[config.mk]
export PLATFORM = asap7
export DESIGN_NAME = aes128_encrypt_core
export DESIGN_NICKNAME = d
export VERILOG_FILES = /design/src/rtl/aes128_encrypt_core.sv
export SDC_FILE = /design/constraint.sdc
export NUM_CORES = 1
export LEC_CHECK = 0
export BUFFER_PORTS_ARGS = -buffer_cell BUFx2_ASAP7_75t_R
export CAP_MARGIN = 0
export CORE_UTILIZATION = 60
export CORNER = BC
export CTS_CLUSTER_DIAMETER = 25
export DETAILED_ROUTE_END_ITERATION = 8
export HOLD_SLACK_MARGIN = 2.0
export PLACE_DENSITY = 0.85
export SLEW_MARGIN = 10
export SYNTH_ARGS = -nofsm -noshare
export SYNTH_HDL_FRONTEND = slang
export SYNTH_SLANG_ARGS = --single-unit
export TNS_END_PERCENT = 1
[constraint.sdc]
# times in ps, capacitances in fF
create_clock -name clk_i -period 490 [get_ports clk_i]
set_input_delay 24.5 -clock clk_i [delete_from_list [all_inputs] [get_ports clk_i]]
set_output_delay 24.5 -clock clk_i [all_outputs]
set_load 0.5 [all_outputs]
[src/rtl/aes128_encrypt_core.sv]
// AES-128 iterative encryption datapath: one byte substitution per cycle,
// round keys supplied by an external key-expansion stage via a start/request handshake.
module aes128_encrypt_core #(
   parameter int EXTERNAL_SBOX = 0
) (
   input  logic         clk_i,
   input  logic         rst_n_i,
   input  logic [127:0] data_i,
   input  logic         start_i,
   output logic         key_start_o,
   output logic         key_req_o,
   input  logic [127:0] round_key_i,
   input  logic         key_valid_i,
   output logic [127:0] data_o,
   output logic         valid_o,
   output logic         busy_o,
   output logic [7:0]   sbox_sub_o,
   input  logic [7:0]   sbox_sub_i
);

   typedef enum logic [2:0] {IDLE, INIT, ARK, SUB, SHIFT, MIX, DONE} fsm_t;

   localparam logic [0:255][7:0] SBOX = {
      128'h637c777bf26b6fc53001672bfed7ab76, 128'hca82c97dfa5947f0add4a2af9ca472c0,
      128'hb7fd9326363ff7cc34a5e5f171d83115, 128'h04c723c31896059a071280e2eb27b275,
      128'h09832c1a1b6e5aa0523bd6b329e32f84, 128'h53d100ed20fcb15b6acbbe394a4c58cf,
      128'hd0efaafb434d338545f9027f503c9fa8, 128'h51a3408f929d38f5bcb6da2110fff3d2,
      128'hcd0c13ec5f974417c4a77e3d645d1973, 128'h60814fdc222a908846eeb814de5e0bdb,
      128'he0323a0a4906245cc2d3ac629195e479, 128'he7c8376d8dd54ea96c56f4ea657aae08,
      128'hba78252e1ca6b4c6e8dd741f4bbd8b8a, 128'h703eb5664803f60e613557b986c11d9e,
      128'he1f8981169d98e949b1e87e9ce5528df, 128'h8ca1890dbfe6426841992d0fb054bb16
   };

   function automatic logic [7:0] xtime(input logic [7:0] b);
      return {b[6:0], 1'b0} ^ (b[7] ? 8'h1b : 8'h00);
   endfunction

   fsm_t          fsm_q, fsm_d;
   logic [3:0]    round_q, round_d;
   logic [3:0]    idx_q, idx_d;
   logic [127:0]  state_q, state_d;
   logic          valid_q, valid_d;

   logic [127:0]  load_w;
   logic [127:0]  shift_w;
   logic [127:0]  mix_w;
   logic [7:0]    cur_byte;
   logic [7:0]    int_sub;
   logic [7:0]    sub_val;

   // External big-endian byte order <-> internal little-endian byte order
   for (genvar gi = 0; gi < 16; gi++) begin : g_swap
      assign load_w[8*gi +: 8]        = data_i[127-8*gi -: 8];
      assign data_o[127-8*gi -: 8]    = state_q[8*gi +: 8];
   end

   // Byte k sits at row k%4, column k/4; row r rotates left by r columns
   for (genvar gi = 0; gi < 16; gi++) begin : g_shift
      localparam int ROW = gi % 4;
      localparam int COL = gi / 4;
      localparam int SRC = ROW + 4 * ((COL + ROW) % 4);
      assign shift_w[8*gi +: 8] = state_q[8*SRC +: 8];
   end

   for (genvar gi = 0; gi < 4; gi++) begin : g_mix
      logic [7:0] a0, a1, a2, a3;
      assign a0 = state_q[32*gi +  0 +: 8];
      assign a1 = state_q[32*gi +  8 +: 8];
      assign a2 = state_q[32*gi + 16 +: 8];
      assign a3 = state_q[32*gi + 24 +: 8];
      assign mix_w[32*gi +  0 +: 8] = xtime(a0) ^ xtime(a1) ^ a1 ^ a2 ^ a3;
      assign mix_w[32*gi +  8 +: 8] = a0 ^ xtime(a1) ^ xtime(a2) ^ a2 ^ a3;
      assign mix_w[32*gi + 16 +: 8] = a0 ^ a1 ^ xtime(a2) ^ xtime(a3) ^ a3;
      assign mix_w[32*gi + 24 +: 8] = xtime(a0) ^ a0 ^ a1 ^ a2 ^ xtime(a3);
   end

   assign cur_byte = state_q[{idx_q, 3'b000} +: 8];
   assign int_sub  = SBOX[cur_byte];
   assign sub_val  = (EXTERNAL_SBOX != 0) ? sbox_sub_i : int_sub;

   assign valid_o = valid_q;
   assign busy_o  = (fsm_q != IDLE);

   always_comb begin
      fsm_d       = fsm_q;
      round_d     = round_q;
      idx_d       = idx_q;
      state_d     = state_q;
      valid_d     = valid_q;
      key_start_o = 1'b0;
      key_req_o   = 1'b0;
      sbox_sub_o  = 8'h00;
      case (fsm_q)
         IDLE: begin
            if (start_i) begin
               state_d = load_w;
               valid_d = 1'b0;
               round_d = 4'd0;
               fsm_d   = INIT;
            end
         end
         INIT: begin
            key_start_o = 1'b1;
            fsm_d       = ARK;
         end
         ARK: begin
            if (key_valid_i) begin
               state_d = state_q ^ round_key_i;
               if (round_q == 4'd10) begin
                  fsm_d = DONE;
               end else begin
                  key_req_o = 1'b1;
                  round_d   = round_q + 4'd1;
                  idx_d     = 4'd0;
                  fsm_d     = SUB;
               end
            end
         end
         SUB: begin
            sbox_sub_o                       = cur_byte;
            state_d[{idx_q, 3'b000} +: 8]    = sub_val;
            idx_d                            = idx_q + 4'd1;
            if (idx_q == 4'd15) fsm_d = SHIFT;
         end
         SHIFT: begin
            state_d = shift_w;
            fsm_d   = (round_q == 4'd10) ? ARK : MIX;
         end
         MIX: begin
            state_d = mix_w;
            fsm_d   = ARK;
         end
         DONE: begin
            valid_d = 1'b1;
            fsm_d   = IDLE;
         end
         default: fsm_d = IDLE;
      endcase
   end

   always_ff @(posedge clk_i or negedge rst_n_i) begin
      if (!rst_n_i) begin
         fsm_q   <= IDLE;
         round_q <= 4'd0;
         idx_q   <= 4'd0;
         state_q <= '0;
         valid_q <= 1'b0;
      end else begin
         fsm_q   <= fsm_d;
         round_q <= round_d;
         idx_q   <= idx_d;
         state_q <= state_d;
         valid_q <= valid_d;
      end
   end

endmodule
* After elaboration in Yosys (flattened, before gate mapping)
Memory sizes are Yosys's and may differ from the RTL's. Cells that the tools add are included.
Storage, ports and cells: bits in registers 140, bits of input ports 268, bits in read-only memories 2048, memories 1
Operators by class: order comparisons 1, reduce and logical (&&, ||, !) cells 14, eq/ne operators 12, shift operators 3, bitwise operators 83, multiplexer cells 42, add/subtract/negate cells 3
Memories:
- (no name shown) | words 256, width 8, rd ports 1, clocked after Yosys merged registers in 0, write ports 0, line 78 | assign int_sub = SBOX[cur_byte];
Operator list (number):
- $pmux W128 S5 | 1
- $xor A8 B8 Y8 | 64
- $mux W128 | 2
- $bwmux W128 | 1
- $shift A8 B9 Y128 const A | 1
- $shiftx A128 B8 Y8 | 1
- $shiftx A8 B9 Y128 | 1
- $xor A128 B128 Y128 | 1
- $xor A8 B5 Y8 | 16
- $mux W5 | 16
- $mux W8 | 3
- $mux W4 | 5
- $pmux W4 S2 | 2
- $mux W3 | 5
- $pmux W3 S5 | 1
- $eq A3 B3 Y1 const B | 3
- $ge A9 B9 Y1 const B | 1
- $neg A7 Y9 | 1
- $not A8 Y9 | 1
- $reduce_and A3 Y1 | 3
- $add A4 B1 Y4 const B | 2
- $eq A4 B4 Y1 const B | 2
- $ne A2 B2 Y1 const B | 4
- $reduce_and A4 Y1 | 2
- 12 further kinds | 19

* Longest topological paths before layout
Gate-level depths: netlist (run 1).
word-level depth 8, mapped depth 18, gate-level depth less buffers 12

* Worst setup path before layout (run 1)
No wires, ideal clock.
path type reg2reg, from register idx_q[0], to register state_q[16], required time 475.3 ps, setup slack 89.9 ps, arrival 385.4 ps, cell stages (with the launch flop) 17, cell sequence DFFASRHQNx1 -> INVx3 -> BUFx2 -> OA211x2 -> OA33x2 -> AND3x1 -> BUFx6f -> BUFx4f -> AND2x2 -> OR4x1 -> OA211x2 -> OR4x1 -> OA21x2 -> AOI21x1 -> BUFx3 -> OA21x2 -> OA22x2
On the way: longest elaborated chain between the ends 8, elaborated cells on any way between the ends 10, those cells by class 1 x add/sub; 3 x shift; 4 x mux; 1 x bitwise; 1 x memory
Ends and longest elaborated chain:
- from (decl) | line 40 | logic [3:0] idx_q, idx_d;
- from (signal assigned) | line 151 | idx_q <= idx_d;
- $shiftx A128 B8 Y8 | line 77 | assign cur_byte = state_q[{idx_q, 3'b000} +: 8];
- $not A8 Y9 (not written as such) | line 78
- $mem_v2 Z256 W8
- $mux W8 (not written as such) (2 in series) | line 78
- $shiftx A8 B9 Y128 | line 121 | state_d[{idx_q, 3'b000} +: 8] = sub_val;
- $bwmux W128 * | line 121
- $pmux W128 S5 * | line 93 | case (fsm_q)
- to (signal assigned) | line 152 | state_q <= state_d;
- to (decl) | line 41 | logic [127:0] state_q, state_d;
Every way passes the cells marked *; elsewhere a longest branch is shown, timed or not. The select of a mux whose other input is x is not followed. A chain may end at the register's enable or synchronous reset.

* Final worst setup path (run 1)
from register idx_q[1], to register state_q[49]
Same word-level chain as after synthesis.

==> impl_metrics.env, run 1 <==
export IMPL_wl_per_cell_microns=3.93
export IMPL_whs_path_depth=4
export IMPL_grt_pass1_vias=28300
export IMPL_cts_buffers=17
export IMPL_crit_chain="BUFx4f -> BUFx3 -> NAND2x1 -> OA211x2 -> OR3x1 -> AND4x1 -> BUFx6f -> AND2x2 -> OA21x2 -> OR4x1 -> OA211x2 -> OR4x2 -> BUFx6f -> OAI21x1 -> OA211x2 -> AO21x1"
export IMPL_multi_input_area_sq_um=251
export IMPL_dr_first_iter_drc_count=1166
export IMPL_min_from="data_i[16]"
export IMPL_cts_tree="done"
export IMPL_track_usage_pct=22.7
export IMPL_worst_setup_path_type="flop to flop"
export IMPL_post_place_cells=3202
export IMPL_yosysMostFrequentCell="XNOR2x2"
export IMPL_dieWidth_microns=25.8
export IMPL_post_cts_setup_buffers=0
export IMPL_critPathMaxFanout=31
export IMPL_crit_arrival_ps=546
export IMPL_synthToLayoutAreaGrowth_pct=12.7
export IMPL_hold_end="state_q[104]"
export IMPL_required_ps=536
export IMPL_reg2reg_from="idx_q[1]"
export IMPL_synth_common_cells="431 x XNOR2x2, 273 x BUFx2, 261 x AO21x1, 202 x INVx1, 158 x OA211x2"
export IMPL_violations="setup timing"
export IMPL_cp_start_kind="flop"
export IMPL_portBuffers=399
export IMPL_crit_top_cell="OA211x2"
export IMPL_clkTransAtPathRegs_ps=10
export IMPL_setup_violations=21
export IMPL_tightest_slew_ps=214
export IMPL_r2r_cells=16
export IMPL_m4_length_microns=2820
export IMPL_fill_cells=2608
export IMPL_post_route_period_util_pct=102
export IMPL_synthArstFlopShare_pct=100
export IMPL_ios=408
export IMPL_via_count=32700
export IMPL_rr_endpoint="state_q[49]"
export IMPL_drc_errors=0
export IMPL_grt_max_degree=98
export IMPL_synth_area_sq_um=339
export IMPL_yosysTopAreaCell="XNOR2x2"
export IMPL_fin_nets=3410
export IMPL_status="finished with violations"
export IMPL_worstSkewPairLatency_ps=63
export IMPL_slowest_delay_ps=52
export IMPL_wl_m2_microns=2980
export IMPL_grt_ovfl_total=0
export IMPL_finClkSkew_ps=5.47
export IMPL_synth_warnings=1
export IMPL_rsz0062_at_grt="yes"
export IMPL_setup_tns_ps=-116
export IMPL_ant_nets=0
export IMPL_hold_violations=0
export IMPL_drv_cap=0
export IMPL_synth_seq_cells=140
export IMPL_endpoint_kind="flop"
export IMPL_synth_top_area_share_pct=20.4
export IMPL_wl_m3_microns=6010
export IMPL_vias_per_cell=9.82
export IMPL_die_height_microns=25.8
export IMPL_slew_headroom_pct=33.1
export IMPL_place_hpwl_microns=9750
export IMPL_timing_final_ws_setup_ps=-9.79
export IMPL_finalCriticalPeriod_ps=500
export IMPL_slew_violations=0
export IMPL_rrSetupSlack_ps=-10
export IMPL_layout_cells_non_filler=3327
export IMPL_cts_root_buffer="BUFx8"
export IMPL_diodes=0
export IMPL_dieArea_sq_um=663
export IMPL_post_synth_cell_area_avg_sq_um=0.126
export IMPL_core_area_sq_um=557
export IMPL_synth_cell_types=48
export IMPL_slowest_stage="DFFASRHQNx1"
export IMPL_top_layer="M7"
export IMPL_ys_flop_type="DFFASRHQNx1"
export IMPL_drtPass1Iterations=5
export IMPL_clkSinkCount=140
export IMPL_regArea_sq_um=53.1
export IMPL_worstHoldPathType="primary input to flop"
export IMPL_clock_path_buffers=2
export IMPL_num_rows=87
export IMPL_htree_levels=4
export IMPL_synth_area_top_cells="XNOR2x2 20%, DFFASRHQNx1 16%, AO21x1 6.7%, XOR2x2 6.4%, BUFx2 5.9%"
export IMPL_gp_congestion=0.703
export IMPL_wl_microns=13100
export IMPL_seq_area_frac_synth_pct=15.7
export IMPL_initial_core_util_pct=60.8
export IMPL_grt_first_pass_wirelength_microns=18100
export IMPL_syn_instance_count=2680
export IMPL_drive_gt1_share_pct=54.7
export IMPL_fmax_ghz=2.00
## critical path, delay by kind of cell (launching register included)
kind                   cells  cell delay (ps)
AOI/OAI and AO/OA          6              122
buffers and inverters      4              109
DFF                        1               52
and+or+nand+nor            6              156
## stage by stage
step	utilization (%)	instance area, sq um	setup slack [ps]	hold slack (ps)
3_5_place_dp	66.0	368	14.7	39.9
3_3_place_gp	66.0	368	18.7	39.9
2_1_floorplan	-	345	89.9	7.60
4_1_cts	68.5	381	12.5	2.28
5_1_grt	68.5	381	-1.36	3.32
6_report	68.5	381	-9.79	4.89
## worst max-delay path by stage
stage,start,endpoint,slack [ps],cells after the start
after CTS,idx_q[1],state_q[104],13,16
after detailed placement,idx_q[1],state_q[104],15,16
after global placement,idx_q[1],state_q[114],19,14
final,idx_q[1],state_q[49],-10,16
after global routing,idx_q[1],state_q[99],-1,15
after floorplan,idx_q[0],state_q[16],90,16
## state kept, by name, indices dropped and copies added, names as in the netlist
name     count
valid_o      1
fsm_q        3
idx_q        4
state_q    128
round_q      4
## cells in the final DEF, fill, tap and decap left out, types with 4 or more instances in the layout
cell | Yosys | routed
AND2x2 | 81 | 81
AND3x1 | 56 | 54
AND4x1 | 10 | 10
AO21x1 | 261 | 261
AO221x1 | 69 | 69
AO222x2 | 15 | 15
AO22x1 | 39 | 39
AO32x1 | 33 | 33
AOI211x1 | 7 | 7
AOI21x1 | 51 | 51
AOI221x1 | 9 | 9
AOI22x1 | 81 | 81
BUFx16f | 0 | 16
BUFx2 | 273 | 494
BUFx3 | 49 | 113
BUFx6f | 6 | 30
DFFASRHQNx1 | 140 | 140
INVx1 | 202 | 202
INVx2 | 4 | 4
INVx3 | 1 | 5
NAND2x1 | 134 | 133
NAND3x1 | 4 | 4
NOR2x1 | 14 | 14
NOR3x1 | 7 | 7
OA211x2 | 158 | 158
OA21x2 | 121 | 121
OA222x2 | 70 | 70
OA22x2 | 7 | 7
OA33x2 | 8 | 8
OAI21x1 | 63 | 63
OAI22x1 | 12 | 12
OR2x2 | 6 | 6
OR3x1 | 85 | 84
OR4x1 | 14 | 13
TIEHIx1 | 1 | 140
XNOR2x2 | 431 | 431
XOR2x2 | 135 | 135
## cell families after synthesis
kind of cell    Yosys count  synth area share [%]
buf+inv                 541                  10.4
fa+ha+maj                 3                 0.116
simple gates            418                  11.3
flops                   140                  15.7
other cells               1                0.0129
compound gates         1011                  35.8
xor+xnor                566                  26.8
## layer usage
layer  global-route usage, %  up-vias
M5                      11.4       62
M6                     0.141       14
M3                      44.9     4814
M1                         -    10300
M4                      11.3     1035
M7                     0.746        -
M2                      43.4    16400
## layout make-up
| type | count | share of cell area, % |
|---|---|---|
| clock buffer | 21 | 1.56 |
| tie | 140 | 1.61 |
| multi-input combinational | 1998 | 65.7 |
| inverter | 207 | 2.40 |
| timing repair buffer | 638 | 13.3 |
| clock inverter | 9 | 0.203 |
| tap | 174 | 1.33 |
| sequential | 140 | 13.9 |
## repair_timing
item | CTS | global route
endpoints found under the setup margin | 0 | 55
gates resized for setup | 0 | 3
hold buffers | 95 | 0
hold endpoints to repair | 117 | 0
Power of run 1 is left out: the tool's default activity adds up to more than one toggle a clock period on the data nets, which glitch-free logic cannot reach.
==> inputs of run 2 (changes only) <==
MAX_ROUTING_LAYER = M5   (was default)
==> run 2 against run 1 <==
  * The run still ends with setup timing unresolved
  * Final cell count rose by 0.30%
  * Core utilization rose by 0.12 points
  * Sequential share of layout area barely moved
  * First-iteration DRC count rose by 11%
  * Critical path depth fell by 2
  * Count of clock-buffer cells in the layout rose by 4
  * Fmax rose by 1.5%
  * Setup slack improved by 7.3 ps
  * Highest routed layer is now M5
==> impl_metrics.env, run 2 (same netlist as run 1, synthesis figures left out) <==
export IMPL_status="finished with violations"
export IMPL_violations="setup timing"
export IMPL_slowest_delay_ps=55
export IMPL_slew_headroom_pct=43.6
export IMPL_min_from="data_i[31]"
export IMPL_ios=408
export IMPL_setup_tns_ps=-8.30
export IMPL_largest_register="state_q"
export IMPL_fin_nets=3418
export IMPL_drtPass1Iterations=8
export IMPL_setup_violations=6
export IMPL_cp_start_kind="flop"
export IMPL_final_core_utilization_pct=68.6
export IMPL_drv_cap=0
export IMPL_fin_area_sq_um=382
export IMPL_clock_path_buffers=2
export IMPL_core_area_sq_um=557
export IMPL_slowest_stage="OA211x2"
export IMPL_grt_pass1_vias=28600
export IMPL_m4_length_microns=2760
export IMPL_slew_violations=0
export IMPL_gp_congestion=0.775
export IMPL_hold_violations=0
export IMPL_post_route_period_util_pct=101
export IMPL_cts_tree="done"
export IMPL_final_cell_mix="493 x BUFx2, 431 x XNOR2x2, 261 x AO21x1, 202 x INVx1, 158 x OA211x2"
export IMPL_fmax_ghz=2.03
export IMPL_synthToLayoutAreaGrowth_pct=12.9
export IMPL_rrSetupSlack_ps=-3
export IMPL_crit_arrival_ps=535
export IMPL_required_ps=532
export IMPL_rsz0062_at_grt="yes"
export IMPL_diodes=0
export IMPL_clkSinkCount=140
export IMPL_drive_gt1_share_pct=54.9
export IMPL_wl_m2_microns=3120
export IMPL_worst_setup_path_type="flop to flop"
export IMPL_wl_m3_microns=6220
export IMPL_cts_buffers=17
export IMPL_largest_register_ffs=128
export IMPL_crit_family="compound AO/OA/AOI/OAI gates"
export IMPL_initial_core_util_pct=60.8
export IMPL_place_hpwl_microns=10000
export IMPL_cts_root_buffer="BUFx8"
export IMPL_htree_levels=4
export IMPL_dieArea_sq_um=663
export IMPL_wl_per_cell_microns=4.02
export IMPL_wl_microns=13400
export IMPL_critPathLaunch="idx_q[1]"
export IMPL_die_height_microns=25.8
export IMPL_critPathMaxFanout=45
export IMPL_dieWidth_microns=25.8
export IMPL_placed_area_sq_um=368
export IMPL_crit_top_cell="OA211x2"
export IMPL_finClkSkew_ps=6.66
export IMPL_worstHoldPathType="primary input to flop"
export IMPL_track_usage_pct=30.3
export IMPL_clkTransAtPathRegs_ps=10
export IMPL_crit_chain="BUFx6f -> OA211x2 -> OA33x2 -> NAND3x2 -> BUFx6f -> NAND2x1 -> BUFx3 -> AOI21x1 -> AO32x1 -> OA211x2 -> OAI21x1 -> OA211x2 -> OA211x2 -> OAI22x1"
export IMPL_grt_max_degree=68
export IMPL_finalCriticalPeriod_ps=493
export IMPL_endpoint_kind="flop"
export IMPL_path_buf_inv=3
export IMPL_worstSkewPairLatency_ps=63
export IMPL_layout_commonest_cell="BUFx2"
export IMPL_num_rows=87
export IMPL_reg2reg_from="idx_q[1]"
export IMPL_timing_final_ws_setup_ps=-2.52
export IMPL_grt_first_pass_wirelength_microns=18600
export IMPL_dr_first_iter_drc_count=1289
export IMPL_via_count=32800
export IMPL_grt_ovfl_total=0
export IMPL_largest_registers="state_q (128), idx_q (4), round_q (4)"
export IMPL_vias_per_cell=9.83
export IMPL_portBuffers=399
export IMPL_ant_nets=0
export IMPL_tightest_slew_ps=180
export IMPL_drc_errors=0
==> run 2: worst min-delay path, stage by stage <==
cell     delay [ps]
BUFx2            11
AO221x1          23
AOI21x1          10
AOI22x1           9
==> run 2: cell type report <==
cell class	instances	area, sq um
multi-input combinational	1998	251
clock buffer	25	6.68
tie	140	6.12
tap	174	5.07
sequential	140	53.1
timing repair buffer	646	50.7
inverter	207	9.14
fill	2602	175
clock inverter	7	0.612
==> run 2: stage by stage <==
stage                     hold slack, ps  cells  setup slack [ps]
after floorplan                     7.60   2819              89.9
after global placement              42.3   3213              23.2
after detailed placement            42.3   3213              20.0
after CTS                           2.12   3337              17.1
after global routing                3.81   3337             -1.43
final                               4.63   3337             -2.52
==> run 2: path summary, 6_finish.rpt <==
| kind | end | cells after the start |
|---|---|---|
| max | state_q[31] | 14 |
| min | state_q[103] | 4 |
| max reg2reg | state_q[31] | 14 |
| min reg2reg | round_q[2] | 2 |
| max in group asynchronous | state_q[54] | 5 |
| min in group asynchronous | state_q[64] | 4 |
==> run 2: what timing repair did <==
item                       in CTS  in global routing
gates resized for setup         0                  2
hold endpoints to repair      127                  1
setup endpoints to repair       0                  5
setup buffers                   0                  0
hold buffers                   92                  1
==> run 2: routing by layer <==
layer,global-route usage [%],part of all wire [%],vias to the layer above
M2,44.1,23,16700
M6,-,0,0
M3,46.9,46,4730
M1,-,-,10300
M4,10.6,21,1042
M5,13.0,9.8,0
M7,-,0,-
Power of run 2 is left out for the same reason.
==> inputs of run 3 (changes only) <==
ABC_AREA = 1   (was default)
PLACE_DENSITY = 0.84   (was 0.85)
REMOVE_ABC_BUFFERS = 1   (was default)
SETUP_SLACK_MARGIN = 40.0   (was default)
==> run 3 against run 2 <==
  * The flow now finishes without violations
  * Setup slack improved by 36 ps
  * Final cell count increased by 7.6%
  * Synthesized area increased by 6.3%
  * Hold slack got worse by 1.6 ps
  * Non-clock buffer count increased by 6
  * Flip-flop and latch count unchanged
  * Sequential share of layout area decreased by 0.84 points
  * Count of clock-buffer cells in the layout increased by 4
  * Final area increased by 6.4%
  * Largest cell class unchanged
==> impl_metrics.env, run 3 <==
export IMPL_grt_ovfl_total=0
export IMPL_clkTransAtPathRegs_ps=11
export IMPL_fmax_ghz=2.19
export IMPL_finClkSkew_ps=6.22
export IMPL_synth_area_sq_um=360
export IMPL_drive_gt1_share_pct=46.5
export IMPL_yosysMostFrequentCell="XOR2x2"
export IMPL_grtUsagem3_pct=41.9
export IMPL_final_cell_mix="545 x BUFx2, 381 x XOR2x2, 268 x OAI21x1, 248 x AOI21x1"
export IMPL_layout_commonest_cell="BUFx2"
export IMPL_wl_per_cell_microns=3.47
export IMPL_largest_register_ffs=128
export IMPL_synthArstFlopShare_pct=100
export IMPL_grt_max_degree=91
export IMPL_drc_errors=0
export IMPL_fin_area_sq_um=407
export IMPL_vias_per_cell=9.07
export IMPL_tightest_slew_ps=257
export IMPL_cp_start_kind="flop"
export IMPL_synth_cell_types=37
export IMPL_cts_tree="done"
export IMPL_drtPass1Iterations=5
export IMPL_cts_root_buffer="BUFx8"
export IMPL_diodes=0
export IMPL_crit_family="simple AND/OR/NAND/NOR gates"
export IMPL_finalCriticalPeriod_ps=456
export IMPL_crit_chain="INVx3 -> NAND2x2 -> INVx2 -> OAI21x1 -> NAND2x2 -> NOR2x2 -> BUFx3 -> NAND2x2 -> AOI21x1 -> OAI21x1 -> NAND2x1 -> OAI21x1 -> NOR2x1 -> OAI21x1 -> NAND2x2 -> AO21x1 -> AOI22x1"
export IMPL_slowest_stage="DFFASRHQNx1"
export IMPL_dieArea_sq_um=702
export IMPL_status="finished, final reports clean"
export IMPL_ant_nets=0
export IMPL_required_ps=534
export IMPL_core_area_sq_um=593
export IMPL_m2_usage_pct=42.3
export IMPL_crit_arrival_ps=501
export IMPL_synth_seq_cells=140
export IMPL_slowest_delay_ps=64
export IMPL_htree_levels=4
export IMPL_place_hpwl_microns=9240
export IMPL_setup_violations=0
export IMPL_initial_core_util_pct=60.7
export IMPL_post_route_period_util_pct=93.1
export IMPL_ios=408
export IMPL_wl_microns=12500
export IMPL_critPathMaxFanout=16
export IMPL_fin_nets=3667
export IMPL_endpoint_kind="flop"
export IMPL_synth_top_area_share_pct=17.0
export IMPL_via_count=32600
export IMPL_largest_register="state_q"
export IMPL_worst_setup_path_type="flop to flop"
export IMPL_synth_common_cells="381 x XOR2x2, 268 x OAI21x1, 248 x AOI21x1, 241 x BUFx2, 211 x INVx1"
export IMPL_path_buf_inv=3
export IMPL_gp_congestion=0.781
export IMPL_slew_violations=0
export IMPL_syn_instance_count=2883
export IMPL_synth_area_top_cells="XOR2x2 17%, DFFASRHQNx1 15%, XNOR2x2 9.3%, OAI21x1 8.7%, AOI21x1 8.0%"
export IMPL_yosysTopAreaCell="XOR2x2"
export IMPL_synth_warnings=1
export IMPL_post_synth_cell_area_avg_sq_um=0.125
export IMPL_clkSinkCount=140
export IMPL_rrSetupSlack_ps=34
export IMPL_grt_pass1_vias=28500
export IMPL_grt_most_used_layer="M2"
export IMPL_slew_headroom_pct=19.7
export IMPL_track_usage_pct=26.8
export IMPL_die_height_microns=26.5
export IMPL_cts_buffers=17
export IMPL_synthToLayoutAreaGrowth_pct=13.0
export IMPL_worstSkewPairLatency_ps=63
export IMPL_seq_area_frac_synth_pct=14.8
export IMPL_worstHoldPathType="primary input to flop"
export IMPL_drv_cap=0
export IMPL_portBuffers=399
export IMPL_placed_area_sq_um=383
export IMPL_grt_util_m4_pct=7.98
export IMPL_dieWidth_microns=26.5
export IMPL_dr_first_iter_drc_count=789
export IMPL_largest_registers="state_q (128), idx_q (4), round_q (4)"
export IMPL_num_rows=90
export IMPL_clock_path_buffers=2
export IMPL_grt_first_pass_wirelength_microns=17500
export IMPL_rsz0062_at_grt="yes"
export IMPL_hold_violations=0
export IMPL_ys_flop_type="DFFASRHQNx1"
## run 3: through the flow
| stage | setup TNS, ps | utilization, % | worst slack, ps | std cells | hold slack [ps] |
|---|---|---|---|---|---|
| 2_1_floorplan | -53385 | - | -564 | 2728 | 7.60 |
| 3_3_place_gp | 0 | 64.6 | 17.2 | 3370 | 41.6 |
| 3_5_place_dp | 0 | 64.6 | 11.4 | 3370 | 41.7 |
| 4_1_cts | 0 | 67.6 | 11.3 | 3546 | 2.15 |
| 5_1_grt | 0 | 68.5 | 34.7 | 3592 | 2.89 |
| 6_report | 0 | 68.5 | 33.8 | 3592 | 3.03 |
## run 3: layer usage
layer	routed length [microns]	share of wire, %
M5	854	6.8
M3	6000	48
M2	3320	27
M7	0	0
M6	0	0
M4	2310	18
## run 3: worst reg2reg max path, stage by stage (launching register included)
cell and delay [ps]:
DFFASRHQNx1 64, INVx3 19, NAND2x2 22, INVx2 25, OAI21x1 17, NAND2x2 16
NOR2x2 26, BUFx3 41, NAND2x2 35, AOI21x1 22, OAI21x1 19, NAND2x1 13
OAI21x1 12, NOR2x1 11, OAI21x1 15, NAND2x2 26, AO21x1 44, AOI22x1 13
## run 3: kinds of logic (layout without fill, tap and decap cells)
group	count (synthesis)	after routing	synth area share [%]
AO/OA/AOI/OAI	1151	1151	36.5
XOR/XNOR	589	589	26.3
buffers and inverters	527	917	9.60
AND/OR/NAND/NOR	475	475	12.9
flip-flops	140	140	14.8
other	1	140	0.0122
## run 3: what timing repair did
item,4_1_cts,5_1_grt
pin swaps,1,7
hold buffers,141,2
resized for setup,0,7
setup buffers,3,42
hold endpoints to repair,81,42
endpoints found under the setup margin,123,128
## run 3: area by class of cell
cell class | instances | area, sq um
multi-input cells | 2215 | 273
fillers | 2757 | 187
flip-flops and latches | 140 | 53.1
repair buffers | 652 | 51.1
inverters | 233 | 10.7
clock buffers | 29 | 7.23
tie cells | 140 | 6.12
well taps | 180 | 5.25
clock inverters | 3 | 0.219
## run 3: path summary, 6_finish.rpt
check | start | end | cells after the start
setup / recovery | idx_q[2] | state_q[102] | 17
hold / removal | data_i[74] | state_q[50] | 5
setup reg to reg | idx_q[2] | state_q[102] | 17
hold reg to reg | valid_o | valid_o | 2
max in group asynchronous | rst_n_i | state_q[8] | 7
min in group asynchronous | rst_n_i | state_q[121] | 5
Power of run 3 is left out for the same reason.
